==> config.mk <==
export PLATFORM = ihp-sg13g2
export DESIGN_NAME = conv_weight_loader
export DESIGN_NICKNAME = d
export VERILOG_FILES = /design/src/rtl/conv_weight_loader.sv
export SDC_FILE = /design/constraint.sdc
export NUM_CORES = 1
export LEC_CHECK = 0
export ABC_AREA = 1
export BUFFER_PORTS_ARGS = -buffer_cell sg13g2_buf_1
export CAP_MARGIN = 40
export CORE_MARGIN = 22
export CORE_UTILIZATION = 45
export CTS_CLUSTER_SIZE = 5
export DETAILED_ROUTE_END_ITERATION = 12
export PLACE_DENSITY = 0.71
export SLEW_MARGIN = 0
export SYNTH_ARGS = -nofsm -noshare
export SYNTH_HDL_FRONTEND = slang
export SYNTH_SLANG_ARGS = --single-unit
==> constraint.sdc <==
create_clock -name i_sclk -period 1.9 [get_ports i_sclk]
set_clock_uncertainty 0.05 [all_clocks]
set_input_delay 0.38 -clock i_sclk [delete_from_list [all_inputs] [get_ports i_sclk]]
set_output_delay 0.38 -clock i_sclk [all_outputs]
set_load 0.03 [all_outputs]
==> src/rtl/conv_weight_loader.sv <==
// Serial weight stream -> NUM per-channel weight stores, NW taps each, channel 0 first.
// Optional stall timeout with sticky error: define WLOAD_TIMEOUT_EN.
module conv_weight_loader #(
   parameter  int WD     = 8,
   parameter  int NW     = 25,
   parameter  int NUM    = 6,
   parameter  int TO_CYC = 1024,
   localparam int AW     = $clog2(NW),
   localparam int CW     = (NUM > 1) ? $clog2(NUM) : 1
) (
   input  logic              i_sclk,
   input  logic              i_rst,
   input  logic              i_start,
   input  logic              i_abort,
   input  logic [WD-1:0]     i_wdata,
   input  logic              i_wvalid,
   output logic              o_wready,
   output logic [NUM-1:0]    o_w_en,
   output logic [NUM*WD-1:0] o_w_data,
   output logic [AW-1:0]     o_w_addr,
   output logic [CW-1:0]     o_ch_idx,
   output logic              o_busy,
   output logic              o_done,
   output logic              o_err
);

   if (NW < 2 || NUM < 1 || TO_CYC < 2) begin : g_param_chk
      $error("conv_weight_loader: NW must be >= 2, NUM >= 1, TO_CYC >= 2");
   end

   typedef enum logic [1:0] {S_IDLE, S_LOAD, S_DONE} state_t;

   state_t              r_state;
   logic [AW-1:0]       r_tap;
   logic [CW-1:0]       r_ch;
   logic [NUM-1:0]      r_w_en;
   logic [NUM*WD-1:0]   r_w_data;
   logic [AW-1:0]       r_w_addr;
   logic [CW-1:0]       r_ch_idx;

   logic w_acc;
   logic w_last_tap;
   logic w_last_ch;
   logic w_timeout;

   // Abort gates ready combinationally so a beat offered in the abort cycle is never taken.
   assign o_wready   = (r_state == S_LOAD) && !i_abort;
   assign w_acc      = i_wvalid && o_wready;
   assign w_last_tap = (r_tap == AW'(NW - 1));
   assign w_last_ch  = (r_ch == CW'(NUM - 1));

`ifdef WLOAD_TIMEOUT_EN
   localparam int SW = $clog2(TO_CYC) + 1;

   logic [SW-1:0] r_stall;
   logic          r_err;

   // Abort takes priority, so a timeout is never flagged in an abort cycle.
   assign w_timeout = (r_state == S_LOAD) && !w_acc && !i_abort &&
                      (r_stall == SW'(TO_CYC - 1));

   always_ff @(posedge i_sclk or posedge i_rst) begin
      if (i_rst) begin
         r_stall <= '0;
      end else if (r_state != S_LOAD || w_acc) begin
         r_stall <= '0;
      end else begin
         r_stall <= r_stall + SW'(1);
      end
   end

   always_ff @(posedge i_sclk or posedge i_rst) begin
      if (i_rst) begin
         r_err <= 1'b0;
      end else if (r_state == S_IDLE && i_start) begin
         r_err <= 1'b0;
      end else if (w_timeout) begin
         r_err <= 1'b1;
      end
   end

   assign o_err = r_err;
`else
   assign w_timeout = 1'b0;
   assign o_err     = 1'b0;
`endif

   always_ff @(posedge i_sclk or posedge i_rst) begin
      if (i_rst) begin
         r_state  <= S_IDLE;
         r_tap    <= '0;
         r_ch     <= '0;
         r_w_en   <= '0;
         r_w_data <= '0;
         r_w_addr <= '0;
         r_ch_idx <= '0;
      end else begin
         r_w_en   <= '0;
         r_w_data <= '0;
         case (r_state)
            S_IDLE: begin
               if (i_start) begin
                  r_state <= S_LOAD;
                  r_tap   <= '0;
                  r_ch    <= '0;
               end
            end
            S_LOAD: begin
               if (i_abort || w_timeout) begin
                  r_state <= S_IDLE;
                  r_tap   <= '0;
                  r_ch    <= '0;
               end else if (w_acc) begin
                  for (int c = 0; c < NUM; c++) begin
                     if (r_ch == CW'(c)) begin
                        r_w_en[c]             <= 1'b1;
                        r_w_data[c*WD +: WD]  <= i_wdata;
                     end
                  end
                  r_w_addr <= r_tap;
                  r_ch_idx <= r_ch;
                  if (w_last_tap) begin
                     r_tap <= '0;
                     if (w_last_ch) begin
                        r_ch    <= '0;
                        r_state <= S_DONE;
                     end else begin
                        r_ch <= r_ch + CW'(1);
                     end
                  end else begin
                     r_tap <= r_tap + AW'(1);
                  end
               end
            end
            S_DONE: begin
               r_state <= S_IDLE;
            end
            default: begin
               r_state <= S_IDLE;
            end
         endcase
      end
   end

   // DONE lasts exactly the cycle in which the final write is presented.
   assign o_w_en   = r_w_en;
   assign o_w_data = r_w_data;
   assign o_w_addr = r_w_addr;
   assign o_ch_idx = r_ch_idx;
   assign o_busy   = (r_state == S_LOAD);
   assign o_done   = (r_state == S_DONE);

endmodule

==> metrics, run 1 <==
xor and xnor area share after synthesis=0.301%; post_cts resized=0; largest family of logic cells by synthesized area=simple AND/OR/NAND/NOR gates; Detailed Place HPWL=6.96 mm; Top Ports=79; total CTS buffers=17; WL final=8.87 mm; failing checks=fanout limit; synthesis-stage register bit count=72; final core occ=56.2%; sequential share of power=60.3%; Netlist cell types=19; most frequent cell after synthesis=dfrbpq_1; post-synthesis simple-gate area fraction=19.1%; Peak VDD IR=4560 uV; Pwr Density=654 nW/um2; dpl cell area=5480 um2; Die X=147 um; capturing point of the worst reg2reg path=o_w_addr[4]; largest area contributor in the netlist=dfrbpq_1; Syn Inst Count=242; synth cell count leaders=72 x dfrbpq_1, 68 x nor2_1, 26 x inv_1, 26 x nand2_1, 14 x nand3_1; Reg2Reg Setup Slack=530 ps; period utilization=76.4%; Avg WL per Cell=24.8 um; Compound-Gate Fraction of Synth Area=3.01%; antenna violations before repair=0; Sw Pwr=818 uW; share of post-route cells with drive strength above 1=8.38%; Top FF cell, synth=dfrbpq_1; Worst setup endpoint=o_wready; CTS H-tree lvls=4; Slowest-stage cell, CP=dfrbpq_1; Die Y-Extent=147 um; global-route wire length before repair=13.3 mm; R2R Path Start=r_state[0]; post-synthesis mux area share=0%; clock power share=26.8%; Final ANT Viol Nets=0; vias per std cell=5.08; Int Power=3.05 mW; max-slew violations=0; max-cap violations=0; CP Data Arrival Time=1020 ps; CTS Root Cell=buf_4; placer congestion estimate=0.538; Setup-failing EPs final=0; Iter 0 DRT Violations=80; Slew @ Worst Pin=224 ps; Antenna diodes=0; Metal2 WL=4.66 mm; mean post-synth cell area=19.9 um2; clk sinks=72; Post-Place Cells=333; status=complete, but fails checks; Metal3 routed WL=4.14 mm; Netlist Area Pre-Place=4820 um2; switching share of total power=21.2%; Net Count, Synth=255; number of hold violations in the final report=0; Cell Count, Final, Fillers Out=358; Top Metal Used=Metal4; crit path from=r_state[0]; combinational share of power=12.9%; Reg clk slew, reported paths=30 ps; Post-Route Setup TNS=0 ps; final worst slack=448 ps; dpl ws=354 ps; top cells by area, synth=dfrbpq_1 73%, nor2_1 10%, nand2_1 3.9%; startpoint types=register; FILL cells=568; DR pass1 iterations=4; Setup crit end kind=primary output; number of global-route vias before repair=1,863; Max Root-Sink Buffers=2; worst-skew pair later-pin latency=330 ps; Area Growth Syn to Fin=22.8%; Req. time, crit path=1470 ps; hold crit path type=input pin to register; I/O Buffers=77; reg2reg path depth=8; Tapcells=0; Final Power=3.87 mW; Largest delay share family, worst path=buffers and inverters; Leak=320 nW; CP peak stage delay=220 ps; Row Count=27; DR DRC count=0; die area=21,800 um2; Buffers & Inverters on Critical Path=2; max-fanout violation count=1; Cell Chain, Critical Path=inv_1, nor3_2, buf_1; largest net degree at the start of global routing=17; Ys Warns=1; core region area=10,500 um2; Starting Density=45.8%; Vias=1,820; sequential area share after synthesis=73.2%; Achievable Freq=0.689 GHz; CP Depth=3; RSZ-0062 raised after global routing=no; CP Max Fanout=6; Hold Buf Count CTS=0; Setup Crit Path Kind=register to primary output; post-CTS setup repair buffer count=0; routed wl Metal4=65 um; CTS tree=done; Synth top area share=73.2%; grt ovf=0; total global-route track usage=5.78%; hold_ws=234 ps; Slew headroom=91.1%; post-route cell area=5920 um2; # nets final=365; final critical path time including I/O delays and setup=1450 ps
==> area by class of cell <==
cell class | instances | area (um2) | area share [%]
flip-flops and latches | 72 | 3530 | 59.6
repair buffers | 93 | 677 | 11.4
inverters | 33 | 192 | 3.25
tie cells | 1 | 7.26 | 0.123
clock buffers | 17 | 392 | 6.62
multi-input cells | 134 | 1080 | 18.2
clock inverters | 8 | 43.5 | 0.736
==> layer usage <==
metal,vias up,GRT usage (%)
Metal5,-,0
Metal4,0,0
Metal3,16,9.34
Metal2,775,14.4
Metal1,1029,-
==> logic make-up (layout without fill, tap and decap cells) <==
family                    count (synthesis)  in the layout
buffers and inverters                    35            151
xor gates and xnor gates                  1              1
and+or+nand+nor                         117            117
DFF                                      72             72
other                                     1              1
AOI/OAI and AO/OA                        16             16
==> worst min-delay path by stage <==
stage                           start            to  cells after the start
after CTS                  i_wdata[3]   o_w_data[3]                      3
final                      i_wdata[3]   o_w_data[3]                      3
after global placement    o_ch_idx[2]   o_ch_idx[2]                      2
after floorplan              r_tap[2]      r_tap[2]                      2
after global routing       i_wdata[6]  o_w_data[46]                      3
after detailed placement  o_ch_idx[2]   o_ch_idx[2]                      2
==> layout by cell type (no fill, tap or decap), drive strengths merged <==
cell type  netlist  layout
nand2b           2       2
nand3b           1       1
nor2b            1       1
inv             33      41
xnor2            1       1
nor2            69      69
a21oi           12      12
dfrbpq          72      72
tielo            1       1
o21ai            4       4
nor3             3       3
nand2           27      27
buf              2     110
nand3           14      14
==> registers in the layout, summed over array words and instances, names as in the netlist <==
signal,cells
o_w_data,48
r_ch,3
r_state,2
o_ch_idx,3
r_tap,5
o_w_addr,5
o_w_en,6
==> worst min-delay path: cells and delay by family <==
kind                   cells  cell delay [ps]
AND/OR/NAND/NOR            1               60
buffers and inverters      2              140
==> power by group through the flow <==
stage               sequential [mW]  clock [mW]  combinational [mW]
global route                   2.34        1.12               0.550
detailed placement             2.35           0               0.509
global placement               2.35           0               0.493
CTS                            2.33        1.06               0.508
floorplan                      2.45           0               0.237
finish                         2.33        1.04               0.499
Note: power is estimated with default switching activity, not from simulation.
==> run 2, diff against run 1 <==
clock period = 1.2 ns   (was 1.9 ns; I/O delays follow)
==> run 2 against run 1 <==
- clock-buffer cell count is 7 higher
- worst setup slack got worse by 380 ps
- cell area is 2.8% higher
- cell count grew 3.9%
- critical path depth unchanged
- via count rose by 1.7%
- power grew 62%
- clock power rose by 65%
- die area unchanged
- hold slack lost 150 ps
- the run still ends with fanout limit unresolved
- non-clock buffer count up 7
- critical endpoint is now o_done
==> metrics, run 2 (same netlist as run 1, synthesis figures left out) <==
Metal2 WL=4.87 mm (+4.6%); Post-Place Cells=337 (+1.2%); max-slew violations=0 (unchanged); Reg clk slew, reported paths=30 ps (about the same); Die Y-Extent=147 um (unchanged); number of hold violations in the final report=0 (unchanged); routed wl Metal4=136 um (+110%); Detailed Place HPWL=6.89 mm (-0.95%); Area Growth Syn to Fin=26.2%; Die X=147 um (unchanged); Setup-failing EPs final=0 (unchanged); antenna violations before repair=0 (unchanged); startpoint types=register; Cell Count, Final, Fillers Out=372 (+3.9%); Req. time, crit path=910 ps (-560 ps); Avg WL per Cell=23.9 um (-3.5%); number of global-route vias before repair=1,950 (+4.7%); RSZ-0062 raised after global routing=no; final worst slack=66.0 ps (-382 ps); CTS Root Cell=buf_4; die area=21,800 um2 (unchanged); Slew headroom=92.4% (+1.3 points); grt ovf=0 (unchanged); total global-route track usage=5.75% (-0.023 points); clk sinks=72 (unchanged); global-route wire length before repair=13.4 mm (+0.81%); Pwr Density=1030 nW/um2 (+58%); placer congestion estimate=0.546 (+1.4%); CP Data Arrival Time=840 ps (-180 ps); I/O Buffers=77 (unchanged); Iter 0 DRT Violations=73 (-8.8%); Setup crit end kind=primary output; max reg flops=48 (unchanged); hold crit path type=input pin to register; Starting Density=45.8% (unchanged); failing checks=fanout limit; Metal3 routed WL=3.88 mm (-6.3%); most frequent cells in the layout=97 x buf_1, 70 x dfrbpq_1, 68 x nor2_1; Slew @ Worst Pin=191 ps (-32.7 ps); post-route cell area=6080 um2 (+2.8%); WL final=8.89 mm (+0.28%); worst-skew pair later-pin latency=330 ps (about the same); Top Ports=79 (unchanged); Hold Buf Count CTS=0 (unchanged); vias per std cell=4.98 (-2.1%); Setup Crit Path Kind=register to primary output; period utilization=94.5%; CTS H-tree lvls=4 (unchanged); final core occ=57.8% (+1.6 points); dpl ws=35.1 ps (-319 ps); Leak=309 nW (-3.3%); largest net degree at the start of global routing=17 (unchanged); # nets final=372 (+1.9%); Max Root-Sink Buffers=2 (unchanged); share of post-route cells with drive strength above 1=11.6% (+3.2 points); CTS tree=done; DR pass1 iterations=4 (unchanged); Tapcells=0 (unchanged); Vias=1,851 (+1.7%); Row Count=27 (unchanged); max-cap violations=0 (unchanged); leading cell type in the layout, fill and taps excluded=buf_1; Achievable Freq=0.882 GHz; Final ANT Viol Nets=0 (unchanged); status=complete, but fails checks; total CTS buffers=17 (unchanged); dpl cell area=5540 um2 (+1.2%); CP Max Fanout=6 (unchanged); hold_ws=83.2 ps (-150 ps); DR DRC count=0 (unchanged); Antenna diodes=0 (unchanged); core region area=10,500 um2 (unchanged); max-fanout violation count=1 (unchanged); final critical path time including I/O delays and setup=1130 ps; Peak VDD IR=5460 uV (+20%)
-- run 2: changes by cell type in the layout (fill, tap and decap cells not counted), sizes merged --
cell and delta:
buf +14
-- run 2: final timing paths --
kind | depth (start not counted) | endpoint | start | slack [ps]
worst max-delay path | 3 | o_done | r_state[1] | 70
worst max register to register | 9 | r_tap[3] | r_state[0] | 100
max in group asynchronous | 4 | o_w_data[35] | i_rst | 670
min in group asynchronous | 2 | o_w_addr[1] | i_rst | 140
worst min-delay path | 3 | o_w_data[1] | i_wdata[1] | 80
worst min register to register | 2 | o_ch_idx[2] | o_ch_idx[2] | 240
-- run 2: power by group --
group	switching [mW]	total (mW)	internal, mW
combinational	0.587	0.858	0.271
clock	0.631	1.72	1.09
sequential	0.101	3.69	3.59
total	1.32	6.27	4.95
-- run 2: layout make-up --
class | count | area (um2)
multi-input combinational | 134 | 1080
tie | 1 | 7.26
timing repair buffer | 100 | 778
clock buffer | 24 | 443
inverter | 33 | 203
sequential | 72 | 3530
clock inverter | 8 | 43.5
fill | 562 | 4450
-- run 2: per-layer routing --
layer	track usage (%)	vias to the layer above	share of wire [%]
Metal4	0	0	1.5
Metal1	-	1056	-
Metal2	15.1	777	55
Metal3	8.69	18	44
Metal5	0	-	0
-- run 2: timing repair --
| item | in CTS | in global routing |
|---|---|---|
| pin swaps | 0 | 1 |
| endpoints found under the hold margin | 0 | 0 |
| endpoints found under the setup margin | 1 | 7 |
| setup buffers | 1 | 2 |
| resized for setup | 4 | 5 |
-- run 2: per-stage QoR --
step                power, mW  TNS, ps
floorplan                4.25     -185
global placement         4.54        0
detailed placement       4.55        0
CTS                      6.29        0
global route             6.51        0
finish                   6.27        0
-- run 2: critical path, cell delays in order, from the launching register on --
cell      delay (ps)
dfrbpq_2         220
inv_1             70
nor2_1            70
buf_1            170
==> run 3, diff against run 2 <==
ABC_AREA = not set   (was 1)
==> run 3 against run 2 <==
- the flow still finishes with violations (fanout limit)
- core utilization shrank 0.35 points
- fmax down 2.3%
- non-clock buffer count increased by 13
- area after synthesis rose by 0.56%
- routed wire length increased by 1.3%
- sequential share of layout area is 0.087 points higher
- via count decreased by 2.3%
- power is 16% lower
- register-to-register slack is essentially flat
- cell area shrank 0.15%
- hold slack lost 16 ps
- worst setup slack worse by 27 ps
- critical path type unchanged
- largest cell class unchanged
- largest power group unchanged
- highest routed layer unchanged
==> metrics, run 3 <==
status=complete, but fails checks; failing checks=fanout limit; Vias=1,808 (-2.3%); Top FF cell, synth=dfrbpq_1; reg2reg path depth=6 (-3); area occupied by multi-input gates=1140 um2 (+6.2%); number of global-route vias before repair=1,957 (+0.36%); DR DRC count=0 (unchanged); Ys Warns=1 (unchanged); CTS H-tree lvls=4 (unchanged); DR pass1 iterations=4 (unchanged); crit path from=r_state[0]; dpl ws=45.2 ps (+10.1 ps); max-slew violations=0 (unchanged); sequential area share after synthesis=72.8% (-0.41 points); grt ovf=0 (unchanged); share of post-route cells with drive strength above 1=10.3% (-1.2 points); Top Ports=79 (unchanged); Leak=317 nW (+2.3%); Final Power=5.24 mW (-16%); Req. time, crit path=910 ps (about the same); Max Root-Sink Buffers=2 (unchanged); top cells by area, synth=dfrbpq_1 73%, nor2_1 9.0%, nand2_1 3.4%; largest net degree at the start of global routing=17 (unchanged); Metal3 Track Usage GR=9.31% (+0.62 points); mean post-synth cell area=21.9 um2 (+10%); Worst setup endpoint=o_wready; vias per std cell=5.18 (+4.1%); combinational share of power=5.2% (-8.5 points); global route hottest layer=Metal2; Antenna diodes=0 (unchanged); largest area contributor in the netlist=dfrbpq_1; CTS Root Cell=buf_4; Peak VDD IR=8250 uV (+51%); RSZ-0062 raised after global routing=yes; Synth top area share=72.8% (-0.41 points); max reg flops=48 (unchanged); core region area=10,600 um2 (+0.47%); max-cap violations=0 (unchanged); routing usage on Metal2=15.1% (-0.043 points); synthesis-stage register bit count=72 (unchanged); Netlist Area Pre-Place=4850 um2 (+0.56%); global-route wire length before repair=13.7 mm (+2.6%); Setup-failing EPs final=0 (unchanged); clk sinks=72 (unchanged); Avg WL per Cell=25.8 um (+8.0%); # nets final=356 (-4.3%); Slew headroom=90.6% (-1.7 points); FILL cells=555 (-1.2%); hold crit path type=input pin to register; CTS tree=done; worst-skew pair later-pin latency=330 ps (about the same); Net Count, Synth=234 (-8.2%); Slew @ Worst Pin=235 ps (+43.1 ps); Reg2Reg Setup Slack=110 ps (about the same); Final ANT Viol Nets=0 (unchanged); number of hold violations in the final report=0 (unchanged); Netlist cell types=25 (+6); switching share of total power=15.3% (-5.7 points); sequential share of power=63.6% (+4.7 points); R2R Path Start=r_state[0]; Pwr Density=863 nW/um2 (-16%); Hold Buf Count CTS=0 (unchanged); Sw Pwr=803 uW (-39%); clock power share=31.2% (+3.8 points); Reg area=3530 um2 (unchanged); leading cell type in the layout, fill and taps excluded=buf_1; CP Data Arrival Time=870 ps (+30 ps); CP Max Fanout=3 (-3); Die Y-Extent=148 um (+0.20%); synth cell count leaders=72 x dfrbpq_1, 60 x nor2_1, 23 x nand2_1; Die X=148 um (+0.20%); placer congestion estimate=0.541 (-0.86%); Starting Density=45.8% (about the same); Setup Crit Path Kind=register to primary output; Row Count=27 (unchanged); antenna violations before repair=0 (unchanged); final critical path time including I/O delays and setup=1160 ps (+26.7 ps); total CTS buffers=17 (unchanged); Syn Inst Count=221 (-8.7%); Tapcells=0 (unchanged); Reg clk slew, reported paths=30 ps (about the same); total global-route track usage=5.92% (+0.17 points); Iter 0 DRT Violations=68 (-6.8%); capturing point of the worst reg2reg path=o_w_addr[1]; final worst slack=39.4 ps (-26.7 ps); Int Power=4.44 mW (-10%); I/O Buffers=77 (unchanged); Area Growth Syn to Fin=25.3%; Detailed Place HPWL=7.07 mm (+2.6%); most frequent cells in the layout=103 x buf_1, 70 x dfrbpq_1, 60 x nor2_1; period utilization=96.7% (+2.2 points); WL final=9.01 mm (+1.3%); GRT Metal4 Usage=0% (unchanged); die area=21,800 um2 (+0.39%); Setup crit end kind=primary output; final core occ=57.4% (-0.35 points); max-fanout violation count=1 (unchanged); Achievable Freq=0.862 GHz (-2.3%); startpoint types=register; most frequent cell after synthesis=dfrbpq_1
-- run 3: cell count changes in the layout (fill, tap and decap cells not counted), sizes merged, moves of 2 or more --
cell and change:
inv -27, a21oi -10, nor2 -9, nand3 -7
o21ai +7, a21o +6, buf +6, nand4 +5
mux2 +4, nand2 -3, nor2b +3, or3 +2
-- run 3: worst min-delay path by stage --
| stage | start | end | depth (start not counted) |
|---|---|---|---|
| after detailed placement | o_ch_idx[0] | o_ch_idx[0] | 2 |
| after global routing | i_wdata[0] | o_w_data[8] | 3 |
| after global placement | o_ch_idx[2] | o_ch_idx[2] | 2 |
| after CTS | i_wdata[0] | o_w_data[8] | 3 |
| final | i_wdata[2] | o_w_data[26] | 3 |
| after floorplan | r_state[0] | r_state[0] | 1 |
-- run 3: logic make-up after synthesis --
family | after synthesis | share of synthesized area (%)
simple gates | 108 | 17.9
flops | 72 | 72.8
compound gates | 20 | 4.23
buf+inv | 16 | 3.44
mux | 4 | 1.50
other cells | 1 | 0.150
-- run 3: cell type report --
type                       count  share of cell area [%]
clock inverter                 8                   0.717
sequential                    72                    58.1
timing repair buffer         113                    15.1
tie                            1                   0.119
clock buffer                  17                    6.45
multi-input combinational    132                    18.8
inverter                       6                   0.657
-- run 3: metal layers --
layer   vias up  routed length, um
Metal5        -                  0
Metal1     1022                  -
Metal2      780               4960
Metal4        0                 18
Metal3        6               4030
-- run 3: timing repair --
item | 4_1_cts | 5_1_grt
pin swaps | 0 | 0
endpoints found under the hold margin | 0 | 0
setup buffers | 3 | 4
setup endpoints to repair | 2 | 4
resized for setup | 8 | 2
-- run 3: power groups by stage --
| stage | Clock, mW | Combinational [mW] | Sequential [mW] |
|---|---|---|---|
| after detailed placement | 0 | 0.237 | 3.37 |
| after global placement | 0 | 0.233 | 3.37 |
| after global routing | 1.78 | 0.300 | 3.34 |
| after CTS | 1.68 | 0.264 | 3.33 |
| after floorplan | 0 | 0.124 | 3.39 |
| final | 1.64 | 0.272 | 3.34 |
-- run 3: critical path, cell delays in order, from the launching register on --
cell and delay [ps]:
dfrbpq_2 190, nor2b_2 140, nand2b_2 90, inv_4 40, buf_8 80
-- run 3: stage by stage --
stage	cell area, um2	setup TNS [ps]	std cells	hold WS (ps)
after floorplan	4850	0	221	242
after global placement	5530	0	317	225
after detailed placement	5530	0	317	227
after CTS	6030	0	345	55.1
final	6070	0	349	66.8
after global routing	6070	-16.4	349	47.7
